## config.mk

```make
export PLATFORM = asap7
export DESIGN_NAME = wdg_service_ctrl
export DESIGN_NICKNAME = d
export VERILOG_FILES = /design/src/rtl/wdg_pkg.sv /design/src/rtl/wb_single_write.sv /design/src/rtl/wdg_service_ctrl.sv
export SDC_FILE = /design/constraint.sdc
export NUM_CORES = 1
export LEC_CHECK = 0
export BUFFER_PORTS_ARGS = -buffer_cell BUFx4_ASAP7_75t_R
export CAP_MARGIN = 40
export CORE_ASPECT_RATIO = 0.75
export CORE_MARGIN = 2
export CORE_UTILIZATION = 61
export CORNER = TC
export CTS_BUF_LIST = BUFx16f_ASAP7_75t_R
export CTS_CLUSTER_DIAMETER = 5
export DETAILED_ROUTE_END_ITERATION = 8
export PLACE_DENSITY_LB_ADDON = 0.3
export SYNTH_ARGS = -nofsm -noshare
export SYNTH_HDL_FRONTEND = slang
export SYNTH_SLANG_ARGS = --single-unit
```

## constraint.sdc

```tcl
# times in ps, capacitances in fF
create_clock -name clk -period 830 [get_ports clk]
set_input_delay 0 -clock clk [delete_from_list [all_inputs] [get_ports clk]]
set_output_delay 0 -clock clk [all_outputs]
set_load 1 [all_outputs]
```

## src/rtl/wdg_pkg.sv

```systemverilog
// wdg_pkg: shared state encoding and WDCSR field layout for the watchdog service controller
package wdg_pkg;

    typedef enum logic [2:0] {IDLE, CFG, ARMED, KICK, DISARM, FAULT} state_t;

    localparam int EN_BIT     = 0;
    localparam int WTOCNT_LSB = 4;
    localparam int WTOCNT_W   = 10;

    function automatic logic [31:0] wdcsr_word(logic [WTOCNT_W-1:0] wtocnt, logic en);
        wdcsr_word = '0;
        wdcsr_word[WTOCNT_LSB +: WTOCNT_W] = wtocnt;
        wdcsr_word[EN_BIT] = en;
    endfunction

endpackage

```

## src/rtl/wb_single_write.sv

```systemverilog
// wb_single_write: one pipelined Wishbone write with stall handling and ack timeout
module wb_single_write #(
    parameter int                ADDR_W      = 4,
    parameter int                DATA_W      = 32,
    parameter logic [ADDR_W-1:0] ADDR        = '0,
    parameter int                ACK_TIMEOUT = 16
) (
    input  logic              clk,
    input  logic              res_n,
    input  logic              start,
    input  logic [DATA_W-1:0] wdata,
    output logic              cyc,
    output logic              stb,
    output logic              we,
    output logic [ADDR_W-1:0] adr,
    output logic [DATA_W-1:0] dat,
    output logic [3:0]        sel,
    input  logic              stall,
    input  logic              ack,
    input  logic              err,
    output logic              done,
    output logic              fail
);

    localparam int TW = $clog2(ACK_TIMEOUT + 1);

    logic [TW-1:0] tmr;
    logic          taken;

    // a response only counts once the strobe is accepted, possibly in the same cycle
    assign taken = !stb || !stall;
    assign done  = cyc && taken && ack;
    assign fail  = cyc && taken && !ack && (err || (!stb && tmr == TW'(ACK_TIMEOUT - 1)));
    assign we    = cyc;
    assign sel   = {4{cyc}};
    assign adr   = cyc ? ADDR : '0;

    always_ff @(posedge clk or negedge res_n) begin
        if (!res_n) begin
            cyc <= 1'b0;
            stb <= 1'b0;
            dat <= '0;
            tmr <= '0;
        end else if (done || fail) begin
            cyc <= 1'b0;
            stb <= 1'b0;
        end else if (start && !cyc) begin
            cyc <= 1'b1;
            stb <= 1'b1;
            dat <= wdata;
        end else if (cyc) begin
            if (stb && !stall) stb <= 1'b0;
            tmr <= stb ? '0 : tmr + 1'b1;
        end
    end

endmodule

```

## src/rtl/wdg_service_ctrl.sv

```systemverilog
// wdg_service_ctrl: arms the watchdog and kicks it only while the core shows heartbeat
module wdg_service_ctrl
    import wdg_pkg::*;
#(
    parameter int WB_ADDR_WIDTH = 4,
    parameter int WB_DATA_WIDTH = 32,
    parameter int WDCSR_ADDR    = 0,
    parameter int KICK_PERIOD   = 64,
    parameter int ACK_TIMEOUT   = 16,
    parameter int CNT_W         = 16
) (
    input  logic                     clk,
    input  logic                     res_n,
    input  logic                     i_enable,
    input  logic [9:0]               i_wtocnt,
    input  logic                     i_heartbeat,
    output logic                     o_wb_cyc,
    output logic                     o_wb_stb,
    output logic                     o_wb_we,
    output logic [WB_ADDR_WIDTH-1:0] o_wb_adr,
    output logic [WB_DATA_WIDTH-1:0] o_wb_dat,
    output logic [3:0]               o_wb_sel,
    input  logic                     i_wb_stall,
    input  logic                     i_wb_ack,
    input  logic                     i_wb_err,
    output logic                     o_armed,
    output logic                     o_starved,
    output logic                     o_fault,
    output logic [CNT_W-1:0]         o_kick_cnt
);

    state_t             state;
    logic [CNT_W-1:0]   period;
    logic               hb_latch;
    logic               start;
    logic               done;
    logic               fail;

    // write states launch exactly once: the state changes on the same edge the write ends
    assign start = (state == CFG || state == KICK || state == DISARM) && !o_wb_cyc;

    wb_single_write #(
        .ADDR_W     (WB_ADDR_WIDTH),
        .DATA_W     (WB_DATA_WIDTH),
        .ADDR       (WB_ADDR_WIDTH'(WDCSR_ADDR)),
        .ACK_TIMEOUT(ACK_TIMEOUT)
    ) u_wr (
        .clk  (clk),
        .res_n(res_n),
        .start(start),
        .wdata(WB_DATA_WIDTH'(wdcsr_word(i_wtocnt, state != DISARM))),
        .cyc  (o_wb_cyc),
        .stb  (o_wb_stb),
        .we   (o_wb_we),
        .adr  (o_wb_adr),
        .dat  (o_wb_dat),
        .sel  (o_wb_sel),
        .stall(i_wb_stall),
        .ack  (i_wb_ack),
        .err  (i_wb_err),
        .done (done),
        .fail (fail)
    );

    always_ff @(posedge clk or negedge res_n) begin
        if (!res_n) begin
            state      <= IDLE;
            period     <= '0;
            hb_latch   <= 1'b0;
            o_armed    <= 1'b0;
            o_starved  <= 1'b0;
            o_fault    <= 1'b0;
            o_kick_cnt <= '0;
        end else begin
            if (i_heartbeat) hb_latch <= 1'b1;
            if (fail) begin
                state   <= FAULT;
                o_fault <= 1'b1;
            end else begin
                case (state)
                    IDLE: if (i_enable) state <= CFG;
                    CFG, KICK: if (done) begin
                        state   <= i_enable ? ARMED : DISARM;
                        period  <= '0;
                        o_armed <= 1'b1;
                        if (state == CFG) begin
                            hb_latch   <= 1'b0;
                            o_kick_cnt <= '0;
                        end else if (~&o_kick_cnt) begin
                            o_kick_cnt <= o_kick_cnt + 1'b1;
                        end
                    end
                    ARMED: if (!i_enable) begin
                        state <= DISARM;
                    end else if (period == CNT_W'(KICK_PERIOD - 1)) begin
                        period <= '0;
                        // a heartbeat on the expiry cycle still belongs to this period
                        if (hb_latch || i_heartbeat) begin
                            state     <= KICK;
                            hb_latch  <= 1'b0;
                            o_starved <= 1'b0;
                        end else begin
                            o_starved <= 1'b1;
                        end
                    end else begin
                        period <= period + 1'b1;
                    end
                    DISARM: if (done) begin
                        state     <= IDLE;
                        o_armed   <= 1'b0;
                        o_starved <= 1'b0;
                    end
                    default: ;
                endcase
            end
        end
    end

endmodule

```

Word-level counts from Yosys, hierarchy flattened:

Index checks and enable logic that the tools add are counted.

* memories: 0
* register bits: 57
* memory bits (writable): 0
* bits in latches: 0
* bits of input ports: 17
* output and inout bits: 62
* bits in read-only memories: 0
* logic and storage cells: 107

* $add $sub $neg: 3
* mux-type cells: 37
* shifts and indexed selects: 0
* reductions and logical operators: 36
* divide/modulo/power cells: 0
* order comparisons: 0
* bitwise operators: 3
* $mul: 0
* eq/ne operators: 17

Operators by type and width (number)
* 2-to-1 mux 16 bit: 5
* adder 16 x 1 -> 16 bit (second input constant): 2
* case mux 16 bit (2 select lines): 1
* 2-to-1 mux 3 bit: 8
* 2-to-1 mux 1 bit: 18
* equality test 16 x 6 -> 1 bit (second input constant): 1
* AND reduction 16 bit: 1
* case mux 3 bit (4 select lines): 1
* AND reduction 4 bit: 3
* logical AND 1 bit: 8
* inequality test 4 x 3 -> 1 bit (second input constant): 2
* nonzero test 2 bit: 4
* equality test 3 x 2 -> 1 bit (second input constant): 2
* logical OR 1 bit: 6
* inequality test 2 bit (second input constant): 3
* inequality test 3 x 1 -> 1 bit (second input constant): 2
* case mux 1 bit (2 select lines): 3
* AND reduction 6 bit: 1
* nonzero test 3 bit: 2
* adder 5 x 1 -> 5 bit (second input constant): 1
* equality test 5 x 4 -> 1 bit (second input constant): 1
* 2-to-1 mux 5 bit: 1
* AND reduction 5 bit: 1
* nonzero test 5 bit: 1
* other kinds (11): 18

Depth between registers and ports, before layout:

Gate-level depths: netlist of run 1.

* depth in word-level cells: 8
* depth in mapped cells: 9
* depth with buffers taken out: 6

Cells and area by module:

A second synthesis of run 1 with hierarchy kept.

* cells, all modules: 455
* area total of the unflattened synthesis: 62.869 µm²

By module, submodules not included
* wdg_service_ctrl: times used 1, area each 35.881 µm², seq. area each 14.784 µm², cells an instance 258
* wb_single_write: times used 1, area each 26.988 µm², seq. area each 14.784 µm², cells an instance 197

Worst setup path before layout of run 1:

Ideal clock, no wire load.

* kind: reg-to-reg
* start point: register o_kick_cnt[3]
* end point: register o_kick_cnt[7]
* stages on the path, launching flop included: 9
* setup time: 21.0 ps
* path buffers: 2
* required time: 809.0 ps
* arrival: 304.4 ps
* clock period less this slack: 325.5 ps
* slack: 504.5 ps
* cell sequence: DFFASRHQNx1 OR4x1 OR4x1 BUFx6f OR3x2 NAND2x2 BUFx6f AO21x1 AO32x2

* word-level cells in the longest chain between the ends: 3
* elaborated cells on any way between the ends: 6
* those cells by class: 1 x add/sub; 1 x eq/ne; 2 x mux; 2 x reduce/logical

Ends and longest elaborated chain
* start: declaration: RTL line wdg_service_ctrl.sv:29 `output logic [CNT_W-1:0] o_kick_cnt`
* start signal: assignment: RTL line wdg_service_ctrl.sv:90 `o_kick_cnt <= o_kick_cnt + 1'b1;`
* adder 16 x 1 -> 16 bit / AND reduction 16 bit (equally long branches): RTL line wdg_service_ctrl.sv:90, wdg_service_ctrl.sv:89
* 2-to-1 mux 16 bit / inequality test 2 bit (equally long branches)
* 2-to-1 mux 16 bit / AND reduction 4 bit (equally long branches)

Several ways; a longest one is shown, not always the timed one. The select of a mux whose other input is x is not followed.
A chain may end at the register's enable or synchronous reset.

Final worst setup path of run 1:

* start point: register u_wr.cyc
* end point: register period[15]

* word-level cells in the longest chain between the ends: 5
* elaborated cells on any way between the ends: 7
* those cells by class: 1 x eq/ne; 1 x bitwise; 5 x reduce/logical

Ends and longest elaborated chain
* start: declaration: RTL line wb_single_write.sv:12 `output logic cyc,`
* start signal: assignment: RTL line wb_single_write.sv:40 `cyc <= 1'b0;`
* start signal: assignment: RTL line wb_single_write.sv:45 `cyc <= 1'b0;`
* start signal: assignment: RTL line wb_single_write.sv:48 `cyc <= 1'b1;`
* logical AND 1 bit (*): RTL line wb_single_write.sv:32, wb_single_write.sv:33
* branches (longest 3 deep; another with inequality test 2 x 1 -> 1 bit)
* AND reduction 4 bit (no line) (*)
* end signal: assignment: RTL line wdg_service_ctrl.sv:106 `period <= period + 1'b1;`
* end: declaration: RTL line wdg_service_ctrl.sv:33 `logic [CNT_W-1:0] period;`

Mark *: on every way between the ends.

==> out/qor.txt, run 1 <==
Final period util: 0.443
routability congestion estimate: 0.607
count of TritonRoute iterations in the first routing pass: 4
hold slack: -0.108 ps
final hold violations: 1
number of different library cells in the post-synthesis netlist: 37
synthesized flop and latch total: 57
critical path endpoint: period[15]
worst-skew pair later-pin latency: 47 ps
post-synthesis sequential area ratio: 0.428
end of the worst register-to-register path: period[15]
area of the core: 78.8 um^2
Synthesis Warnings: 1
total global routing overflow: 0
combinational share of power: 0.436
vias in the first global route: 3,331
share of final-layout standard cells stronger than drive strength 1: 0.304
count of H-tree levels built during CTS: 3
setup clock skew after layout: 3.77 ps
startpoint type of the worst setup path: flop
Final TNS setup: 0 ps
post-CTS setup buffers: 0
number of instances resized during post-cts repair: 0
vias per inst: 6.95
cell chosen for the clock root: BUFx16f_ASAP7_75t_R
number of instances in the synthesized netlist: 376
class of the worst hold path: input port to async pin
slowest stage delay, CP: 109 ps
Worst Setup SP: u_wr.cyc
Clock power frac: 0.246
global-route wire length before repair: 1720 um
commonest non-fill, non-tap cells in the layout: DFFASRHQNx1_ASAP7_75t_R, TIEHIx1_ASAP7_75t_R, BUFx4_ASAP7_75t_R
Tightest Pin Transition: 145 ps
status: complete, but fails checks
kind of critical path: flop to flop
total number of placement rows: 28
post-synthesis cell area: 50.5 um^2
routed length on M4: 176 um
Wirelength per Cell: 1.95 um
setup violation total in the final timing report: 0
aggregate global-route resource usage: 0.0766
Crit-path slowest cell: DFFASRHQNx1_ASAP7_75t_R
Net Switching: 0.167 mW
number of remaining DRC errors: 0
Worst Path Required: 857 ps
number of CTS-inserted buffers: 9
slew margin rel.: 0.548
Max Clk Rate: 2720 MHz
hold-fix buffers at CTS: 16
number of nets still failing antenna checks after routing: 0
P_leak: 46.5 nW
max capacitance violation total: 0
final critical path time including I/O delays and setup: 368 ps
PortBufs: 53
area delta synth->final: 22.9%
Peak VDD IR: 3.13 mV
CP cell instances: INVx2 > OA211x2 > OAI21x1 > AND3x1 > AND3x1 > OA21x2
setup repair after global routing missed its margin: no
CTS tree: built
count of routing violations after the opening detailed-route iteration: 130
clock sink count: 57
worst reg2reg setup slack: 462 ps
cell internal pwr: 0.293 mW
final number of max-transition violations: 0
failing checks: hold timing
CP Max Fanout: 16
Routed Wire Length: 1080 um
Avg Inst Size Synth: 0.134 um^2
CP most frequent cell: AND3x1_ASAP7_75t_R
worst reg2reg path startpoint: u_wr.cyc
Flop pwr share: 0.317
clock-pin transition on the worst setup and hold timing paths: 9 ps
deepest clock path buffer count: 2
ANT cells: 0
top-level port count: 79
Data arrival, critical path: 395 ps
areal power density over the cells: 7400 nW/um^2
number of filler cells placed in the layout: 386
HPWL reported at the end of detailed placement: 792 um
M2 routed wirelength after detailed routing: 373 um
Worst Reg-to-Reg Cells: 6
die extent in x: 14.5 um
y dimension of the die: 11.9 um
routed length on M3: 490 um
share of total power consumed by net switching: 0.364
overall die area: 172 um^2
pin count of the biggest net entering global routing: 33
crit end category: flop
vias post-DR: 3,834
number of nets at the end of the flow: 509
Initial Utilization: 0.641
==> metrics by stage <==
stage / area (um^2) / total power, mW / std cells / util / worst slack [ps]
final: 62.1 / 0.460 / 552 / 0.788 / 462
after global routing: 62.1 / 0.475 / 552 / 0.788 / 452
after CTS: 62.1 / 0.459 / 552 / 0.788 / 465
after detailed placement: 57.7 / 0.344 / 521 / 0.732 / 468
after global placement: 57.7 / 0.341 / 521 / 0.732 / 477
after floorplan: 54.0 / 0.300 / 456 / - / 505
==> registers in the layout, summed over array words and instances (netlist names) <==
signal      count
o_kick_cnt     16
o_armed         1
hb_latch        1
o_fault         1
state           3
u_wr.stb        1
period         16
u_wr.dat       11
o_starved       1
u_wr.cyc        1
u_wr.tmr        5
==> critical path: cells and delay by family, from the launching register on <==
family                 cells  cell delay [ps]
flip-flops                 1              109
AO/OA/AOI/OAI              3              105
AND/OR/NAND/NOR            2               89
buffers and inverters      1               42
==> power groups by stage <==
stage	Sequential (mW)	Combinational, mW	Clock [mW]
6_report	0.146	0.201	0.113
2_1_floorplan	0.133	0.168	0
3_3_place_gp	0.145	0.196	0
3_5_place_dp	0.146	0.198	0
4_1_cts	0.145	0.200	0.114
5_1_grt	0.148	0.210	0.117
==> logic make-up after synthesis <==
family | after synthesis | synth area share
xor+xnor | 6 | 0.0190
flops | 57 | 0.428
buf+inv | 91 | 0.108
compound gates | 100 | 0.221
simple gates | 120 | 0.223
other cells | 2 | 0.00173
==> routing by layer <==
layer,share of wire,vias to the layer above,GRT usage
M2,0.35,2047,0.169
M5,0.035,0,0.0183
M6,0,0,0
M1,-,1405,-
M3,0.45,343,0.140
M7,0,-,0
M4,0.16,39,0.0486
==> cells in the mapped netlist, drive strengths merged <==
cell       instances  area share
NOR3               2      0.0063
AND2              14       0.027
AND3              13       0.023
AO21              35       0.061
XNOR2              5       0.016
AO32               4       0.010
OA21              27       0.055
AO211              2      0.0092
INV               47       0.041
TIEHI              1     0.00087
OR3               27       0.047
NAND2             18       0.032
AOI22              3      0.0087
OA31               2      0.0087
BUF               44       0.066
AOI21              6       0.014
OR2                7       0.013
OA211              3      0.0069
OAI22              1      0.0029
OR5                1      0.0023
XOR2               1      0.0032
AND4              10       0.020
TIELO              1     0.00087
OAI21             12       0.028
AND5               2      0.0046
OR4               11       0.022
DFFASRHQN         57        0.43
AOI221             1      0.0040
AOI211             4       0.014
NOR2              15       0.026
==> cell type report <==
type	instances	area, um^2	area share
well taps	56	1.63	0.0263
inverters	47	2.08	0.0336
multi-input cells	226	23.4	0.377
repair buffers	69	6.58	0.106
clock inverters	6	0.335	0.00540
clock buffers	9	2.89	0.0465
tie cells	82	3.59	0.0578
flip-flops and latches	57	21.6	0.348
==> how the worst min path moves through the flow <==
stage	start	end	slack (ps)	depth (start not counted)
after floorplan	res_n	hb_latch	-21	0
after global placement	res_n	u_wr.tmr[0]	32	1
after detailed placement	res_n	u_wr.tmr[2]	32	1
after CTS	i_enable	state[1]	0.3	3
after global routing	res_n	period[11]	0.1	3
final	res_n	period[11]	-0.1	3
(Power assumes the default switching activity.)
==> run 2, diff against run 1 <==
--- a/config.mk
+++ b/config.mk
@@ -5,11 +5,12 @@
 export SDC_FILE = /design/constraint.sdc
 export NUM_CORES = 1
 export LEC_CHECK = 0
+export ABC_AREA = 1
 export BUFFER_PORTS_ARGS = -buffer_cell BUFx4_ASAP7_75t_R
 export CAP_MARGIN = 40
 export CORE_ASPECT_RATIO = 0.75
 export CORE_MARGIN = 2
-export CORE_UTILIZATION = 61
+export CORE_UTILIZATION = 52
 export CORNER = TC
 export CTS_BUF_LIST = BUFx16f_ASAP7_75t_R
 export CTS_CLUSTER_DIAMETER = 5
==> constraint.sdc (replaced) <==
# times in ps, capacitances in fF
create_clock -name clk -period 320 [get_ports clk]
set_input_delay 0 -clock clk [delete_from_list [all_inputs] [get_ports clk]]
set_output_delay 0 -clock clk [all_outputs]
set_load 1 [all_outputs]
==> out/qor.txt, run 2 <==
top post-synthesis cells by area: DFFASRHQNx1_ASAP7_75t_R, NOR2x1_ASAP7_75t_R, NOR2x2_ASAP7_75t_R, AOI21x1_ASAP7_75t_R, NAND2x1_ASAP7_75t_R
number of nets at the end of the flow: 623
vias per inst: 6.11
M4 capacity usage during global routing: 0.0250
most common cell after layout, fill and taps aside: INVx1_ASAP7_75t_R
top-level port count: 79
post-synthesis sequential area ratio: 0.364
area delta synth->final: 25.3%
Synthesis Warnings: 1
setup repair after global routing missed its margin: no
Final period util: 0.948
Wirelength per Cell: 1.70 um
Worst Reg-to-Reg Cells: 8
total global routing overflow: 0
global-route wire length before repair: 1870 um
Crit-path slowest cell: DFFASRHQNx1_ASAP7_75t_R
leading registers by flop count: o_kick_cnt: 16 flops, period: 16 flops, u_wr.dat: 11 flops
hold slack: 0.669 ps
total chip power: 1.51 mW
Tightest Pin Transition: 125 ps
slowest stage delay, CP: 63 ps
routed length on M3: 543 um
count of H-tree levels built during CTS: 3
areal power density over the cells: 20,300 nW/um^2
Routed Wire Length: 1150 um
share of final-layout standard cells stronger than drive strength 1: 0.337
startpoint type of the worst setup path: flop
final number of max-transition violations: 0
dominant cell by count in the synthesized netlist: INVx1_ASAP7_75t_R
slack of the critical path: 16.5 ps
commonest non-fill, non-tap cells in the layout: INVx1_ASAP7_75t_R, DFFASRHQNx1_ASAP7_75t_R, TIEHIx1_ASAP7_75t_R
proportion of netlist area held by the largest area contributor: 0.364
aggregate global-route resource usage: 0.0654
number of CTS-inserted buffers: 9
pin count of the biggest net entering global routing: 43
commonest register cell after synthesis: DFFASRHQNx1_ASAP7_75t_R
routability congestion estimate: 0.548
vias post-DR: 4,136
Peak VDD IR: 5.53 mV
Post-Layout Cell Count: 677
cell chosen for the clock root: BUFx16f_ASAP7_75t_R
largest area contributor in the netlist: DFFASRHQNx1_ASAP7_75t_R
synthesized flop and latch total: 57
critical path endpoint: o_starved
worst reg2reg path startpoint: period[0]
CP most frequent cell: NAND2x1_ASAP7_75t_R
routed length on M4: 107 um
number of nets still failing antenna checks after routing: 0
Worst Setup SP: period[0]
area of the core: 109 um^2
number of remaining DRC errors: 0
deepest clock path buffer count: 2
ANT cells: 0
number of different library cells in the post-synthesis netlist: 36
number of instances in the synthesized netlist: 457
Data arrival, critical path: 329 ps
setup clock skew after layout: 3.60 ps
kind of critical path: flop to flop
CP Max Fanout: 7
overall die area: 216 um^2
clock-pin transition on the worst setup and hold timing paths: 11 ps
Final TNS setup: 0 ps
final hold violations: 0
Worst Path Required: 346 ps
HPWL reported at the end of detailed placement: 883 um
worst reg2reg setup slack: 17 ps
Initial Utilization: 0.543
count of TritonRoute iterations in the first routing pass: 3
total number of placement rows: 33
DP Cell Count: 624
worst-skew pair later-pin latency: 47 ps
status: completed
clock sink count: 57
M3 demand-to-capacity share in global routing: 0.124
P_leak: 56.1 nW
die extent in x: 16.3 um
number of filler cells placed in the layout: 560
class of the worst hold path: input port to async pin
PortBufs: 53
most used routing layer: M2
CTS tree: built
worst setup slack before clock tree synthesis: -0.146 ps
max capacitance violation total: 0
most frequent cells after synthesis: INVx1_ASAP7_75t_R, DFFASRHQNx1_ASAP7_75t_R, NOR2x1_ASAP7_75t_R
share of synthesized registers carrying an async set or reset: 1.00
end of the worst register-to-register path: o_starved
setup violation total in the final timing report: 0
final critical path time including I/O delays and setup: 303 ps
crit end category: flop
Avg Inst Size Synth: 0.130 um^2
slew margin rel.: 0.610
y dimension of the die: 13.3 um
post-synthesis cell area: 59.3 um^2
M2 routed wirelength after detailed routing: 471 um
vias in the first global route: 3,837
Max Clk Rate: 3300 MHz
CP cell instances: NOR2x1 > NAND2x1 > NOR2x1 > INVx1 > OAI21x1 > NAND2x1 > OR3x1 > NAND2x1
count of routing violations after the opening detailed-route iteration: 65
M2 track demand over resource in global routing: 0.156
-- run 2: cells by family after synthesis --
family / count (synthesis) / synth area share
and+or+nand+nor: 177 / 0.327
buffers and inverters: 116 / 0.116
xor gates and xnor gates: 2 / 0.00541
AOI/OAI and AO/OA: 103 / 0.186
DFF: 57 / 0.364
other: 2 / 0.00147
-- run 2: worst min path at each step --
stage | from | to | slack (ps) | cells past startpoint
2_1_floorplan | res_n | hb_latch | -21 | 0
3_3_place_gp | i_wtocnt[8] | u_wr.dat[12] | 32 | 2
3_5_place_dp | res_n | o_kick_cnt[10] | 32 | 1
4_1_cts | i_wtocnt[6] | u_wr.dat[10] | 0.2 | 3
5_1_grt | i_wtocnt[6] | u_wr.dat[10] | 0.4 | 3
6_report | res_n | u_wr.tmr[1] | 0.7 | 3
-- run 2: metrics by stage --
stage	cell area, um^2	util
4_1_cts	73.0	0.669
5_1_grt	74.3	0.681
2_1_floorplan	62.8	-
3_3_place_gp	67.6	0.619
3_5_place_dp	67.6	0.619
6_report	74.3	0.681
-- run 2: what timing repair did --
item | CTS | global route
resized for setup | 0 | 1
hold buffers | 26 | 0
setup endpoints to repair | 0 | 11
hold endpoints to repair | 72 | 0
setup buffers | 0 | 11
-- run 2: cell type report --
type / count / area [um^2] / share of cell area
Clock buffer: 9 / 2.89 / 0.0388
Clock inverter: 7 / 0.671 / 0.00902
Inverter: 76 / 3.47 / 0.0467
Multi-Input combinational cell: 282 / 30.9 / 0.415
Sequential cell: 57 / 21.6 / 0.291
Tap cell: 66 / 1.92 / 0.0259
Tie cell: 82 / 3.59 / 0.0483
Timing Repair Buffer: 98 / 9.32 / 0.125
-- run 2: power breakdown --
group	internal, mW	switching (mW)
logic	0.357	0.455
registers	0.305	0.0715
clock network	0.205	0.118
total	0.867	0.644
-- run 2: critical path, delay by kind of cell (launching register included) --
| family | cells | cell delay [ps] |
|---|---|---|
| buffers and inverters | 1 | 21 |
| AO/OA/AOI/OAI | 1 | 40 |
| AND/OR/NAND/NOR | 6 | 156 |
| flip-flops | 1 | 63 |
-- run 2: layer usage --
layer | vias to the layer above | share of wire
M7 | - | 0
M6 | 0 | 0
M5 | 0 | 0.024
M4 | 49 | 0.093
M3 | 220 | 0.47
M2 | 2261 | 0.41
M1 | 1606 | -
==> run 3, diff against run 2 <==
--- a/config.mk
+++ b/config.mk
@@ -16,6 +16,7 @@
 export CTS_CLUSTER_DIAMETER = 5
 export DETAILED_ROUTE_END_ITERATION = 8
 export PLACE_DENSITY_LB_ADDON = 0.3
+export RECOVER_POWER = 50
 export SYNTH_ARGS = -nofsm -noshare
 export SYNTH_HDL_FRONTEND = slang
 export SYNTH_SLANG_ARGS = --single-unit
==> out/qor.txt, run 3 (synthesis gave the netlist of run 2 again) <==
status: completed
slowest stage delay, CP: 63 ps
total number of placement rows: 33
most common cell after layout, fill and taps aside: INVx1_ASAP7_75t_R
vias post-DR: 4,138
worst setup slack before clock tree synthesis: -0.146 ps
post-route design area: 74.3 um^2
y dimension of the die: 13.3 um
CP Max Fanout: 7
ANT cells: 0
class of the worst hold path: input port to flop
Post-Layout Cell Count: 677
Routed Wire Length: 1150 um
dominant delay contributor by cell family on the critical path: simple AND/OR/NAND/NOR gates
total global routing overflow: 0
final number of max-transition violations: 0
CTS tree: built
Data arrival, critical path: 329 ps
die extent in x: 16.3 um
clock-pin transition on the worst setup and hold timing paths: 11 ps
DP Cell Count: 624
CP cell instances: NOR2x1 > NAND2x1 > NOR2x1 > INVx1 > OAI21x1 > NAND2x1 > OR3x1 > NAND2x1
slack of the critical path: 16.5 ps
number of CTS-inserted buffers: 9
P_leak: 56.0 nW
global-route wire length before repair: 1870 um
areal power density over the cells: 20,300 nW/um^2
final hold violations: 0
area delta synth->final: 25.2%
aggregate global-route resource usage: 0.0654
number of remaining DRC errors: 0
CP bufs+invs: 1
startpoint type of the worst setup path: flop
hold slack: 2.62 ps
number of filler cells placed in the layout: 561
vias in the first global route: 3,837
count of routing violations after the opening detailed-route iteration: 65
commonest non-fill, non-tap cells in the layout: INVx1_ASAP7_75t_R, DFFASRHQNx1_ASAP7_75t_R, TIEHIx1_ASAP7_75t_R
vias per inst: 6.11
Crit-path slowest cell: DFFASRHQNx1_ASAP7_75t_R
crit end category: flop
kind of critical path: flop to flop
Worst Path Required: 346 ps
DP Area: 67.6 um^2
Wirelength per Cell: 1.70 um
Final period util: 0.948
share of final-layout standard cells stronger than drive strength 1: 0.337
clock sink count: 57
cell chosen for the clock root: BUFx16f_ASAP7_75t_R
setup repair after global routing missed its margin: no
HPWL reported at the end of detailed placement: 883 um
count of TritonRoute iterations in the first routing pass: 3
count of H-tree levels built during CTS: 3
overall die area: 216 um^2
pin count of the biggest net entering global routing: 43
Tightest Pin Transition: 202 ps
PortBufs: 53
routability congestion estimate: 0.548
logic depth of the worst setup path including buffers: 8
Initial Utilization: 0.543
leading registers by flop count: o_kick_cnt: 16 flops, period: 16 flops, u_wr.dat: 11 flops
max capacitance violation total: 0
worst hold path stage count: 3
setup clock skew after layout: 3.60 ps
number of nets at the end of the flow: 623
slew margin rel.: 0.367
top-level port count: 79
Worst Reg-to-Reg Cells: 8
number of nets still failing antenna checks after routing: 0
deepest clock path buffer count: 2
worst-skew pair later-pin latency: 47 ps
final critical path time including I/O delays and setup: 303 ps
setup violation total in the final timing report: 0
Peak VDD IR: 5.53 mV
Max Clk Rate: 3300 MHz
area of the core: 109 um^2
CP most frequent cell: NAND2x1_ASAP7_75t_R
run 3: cell types whose count changed in the layout (fill, tap and decap cells not counted):
cell               previous run  this run
BUFx3_ASAP7_75t_R            13        12
BUFx4_ASAP7_75t_R            53        52
BUFx2_ASAP7_75t_R            26        28
run 3: path summary, 6_finish.rpt:
check / start / end / slack [ps]
setup / recovery: period[0] / o_starved / 17
hold / removal: i_wtocnt[6] / u_wr.dat[10] / 3
setup reg to reg: period[0] / o_starved / 17
hold reg to reg: o_fault / o_fault / 57
max in group asynchronous: res_n / state[0] / 196
min in group asynchronous: res_n / u_wr.tmr[1] / 16
run 3: worst reg2reg max path, stage delays in order (launching register included):
cell and delay (ps):
DFFASRHQNx1_ASAP7_75t_R 63, NOR2x1_ASAP7_75t_R 29, NAND2x1_ASAP7_75t_R 25, NOR2x1_ASAP7_75t_R 30
INVx1_ASAP7_75t_R 21, OAI21x1_ASAP7_75t_R 40, NAND2x1_ASAP7_75t_R 27, OR3x1_ASAP7_75t_R 35
NAND2x1_ASAP7_75t_R 12
run 3: cell type report:
| class | instances | area (um^2) | share of cell area |
|---|---|---|---|
| clock inverter | 7 | 0.671 | 0.00903 |
| sequential | 57 | 21.6 | 0.291 |
| timing repair buffer | 98 | 9.27 | 0.125 |
| clock buffer | 9 | 2.89 | 0.0389 |
| multi-input combinational | 282 | 30.9 | 0.416 |
| tap | 66 | 1.92 | 0.0259 |
| tie | 82 | 3.59 | 0.0483 |
| inverter | 76 | 3.47 | 0.0467 |
run 3: what timing repair did:
item	in CTS	in global routing
resized for setup	0	1
endpoints found under the setup margin	0	11
setup buffers	0	11
hold buffers	26	0
endpoints found under the hold margin	72	0
run 3: metrics by stage:
| stage | total power, mW | utilization | TNS, ps |
|---|---|---|---|
| finish | 1.51 | 0.680 | 0 |
| global route | 1.57 | 0.680 | 0 |
| CTS | 1.49 | 0.669 | 0 |
| detailed placement | 1.16 | 0.619 | -0.146 |
| global placement | 1.15 | 0.619 | 0 |
| floorplan | 0.997 | - | 0 |
run 3: power by group:
group          switching, mW  internal, mW
clock network          0.118         0.205
logic                  0.455         0.356
registers             0.0714         0.305
total                  0.644         0.866
run 3: layer usage:
| metal | track usage | routed length [um] |
|---|---|---|
| M4 | 0.0250 | 107 |
| M2 | 0.156 | 471 |
| M7 | 0 | 0 |
| M5 | 0.0142 | 28 |
| M6 | 0 | 0 |
| M3 | 0.124 | 543 |
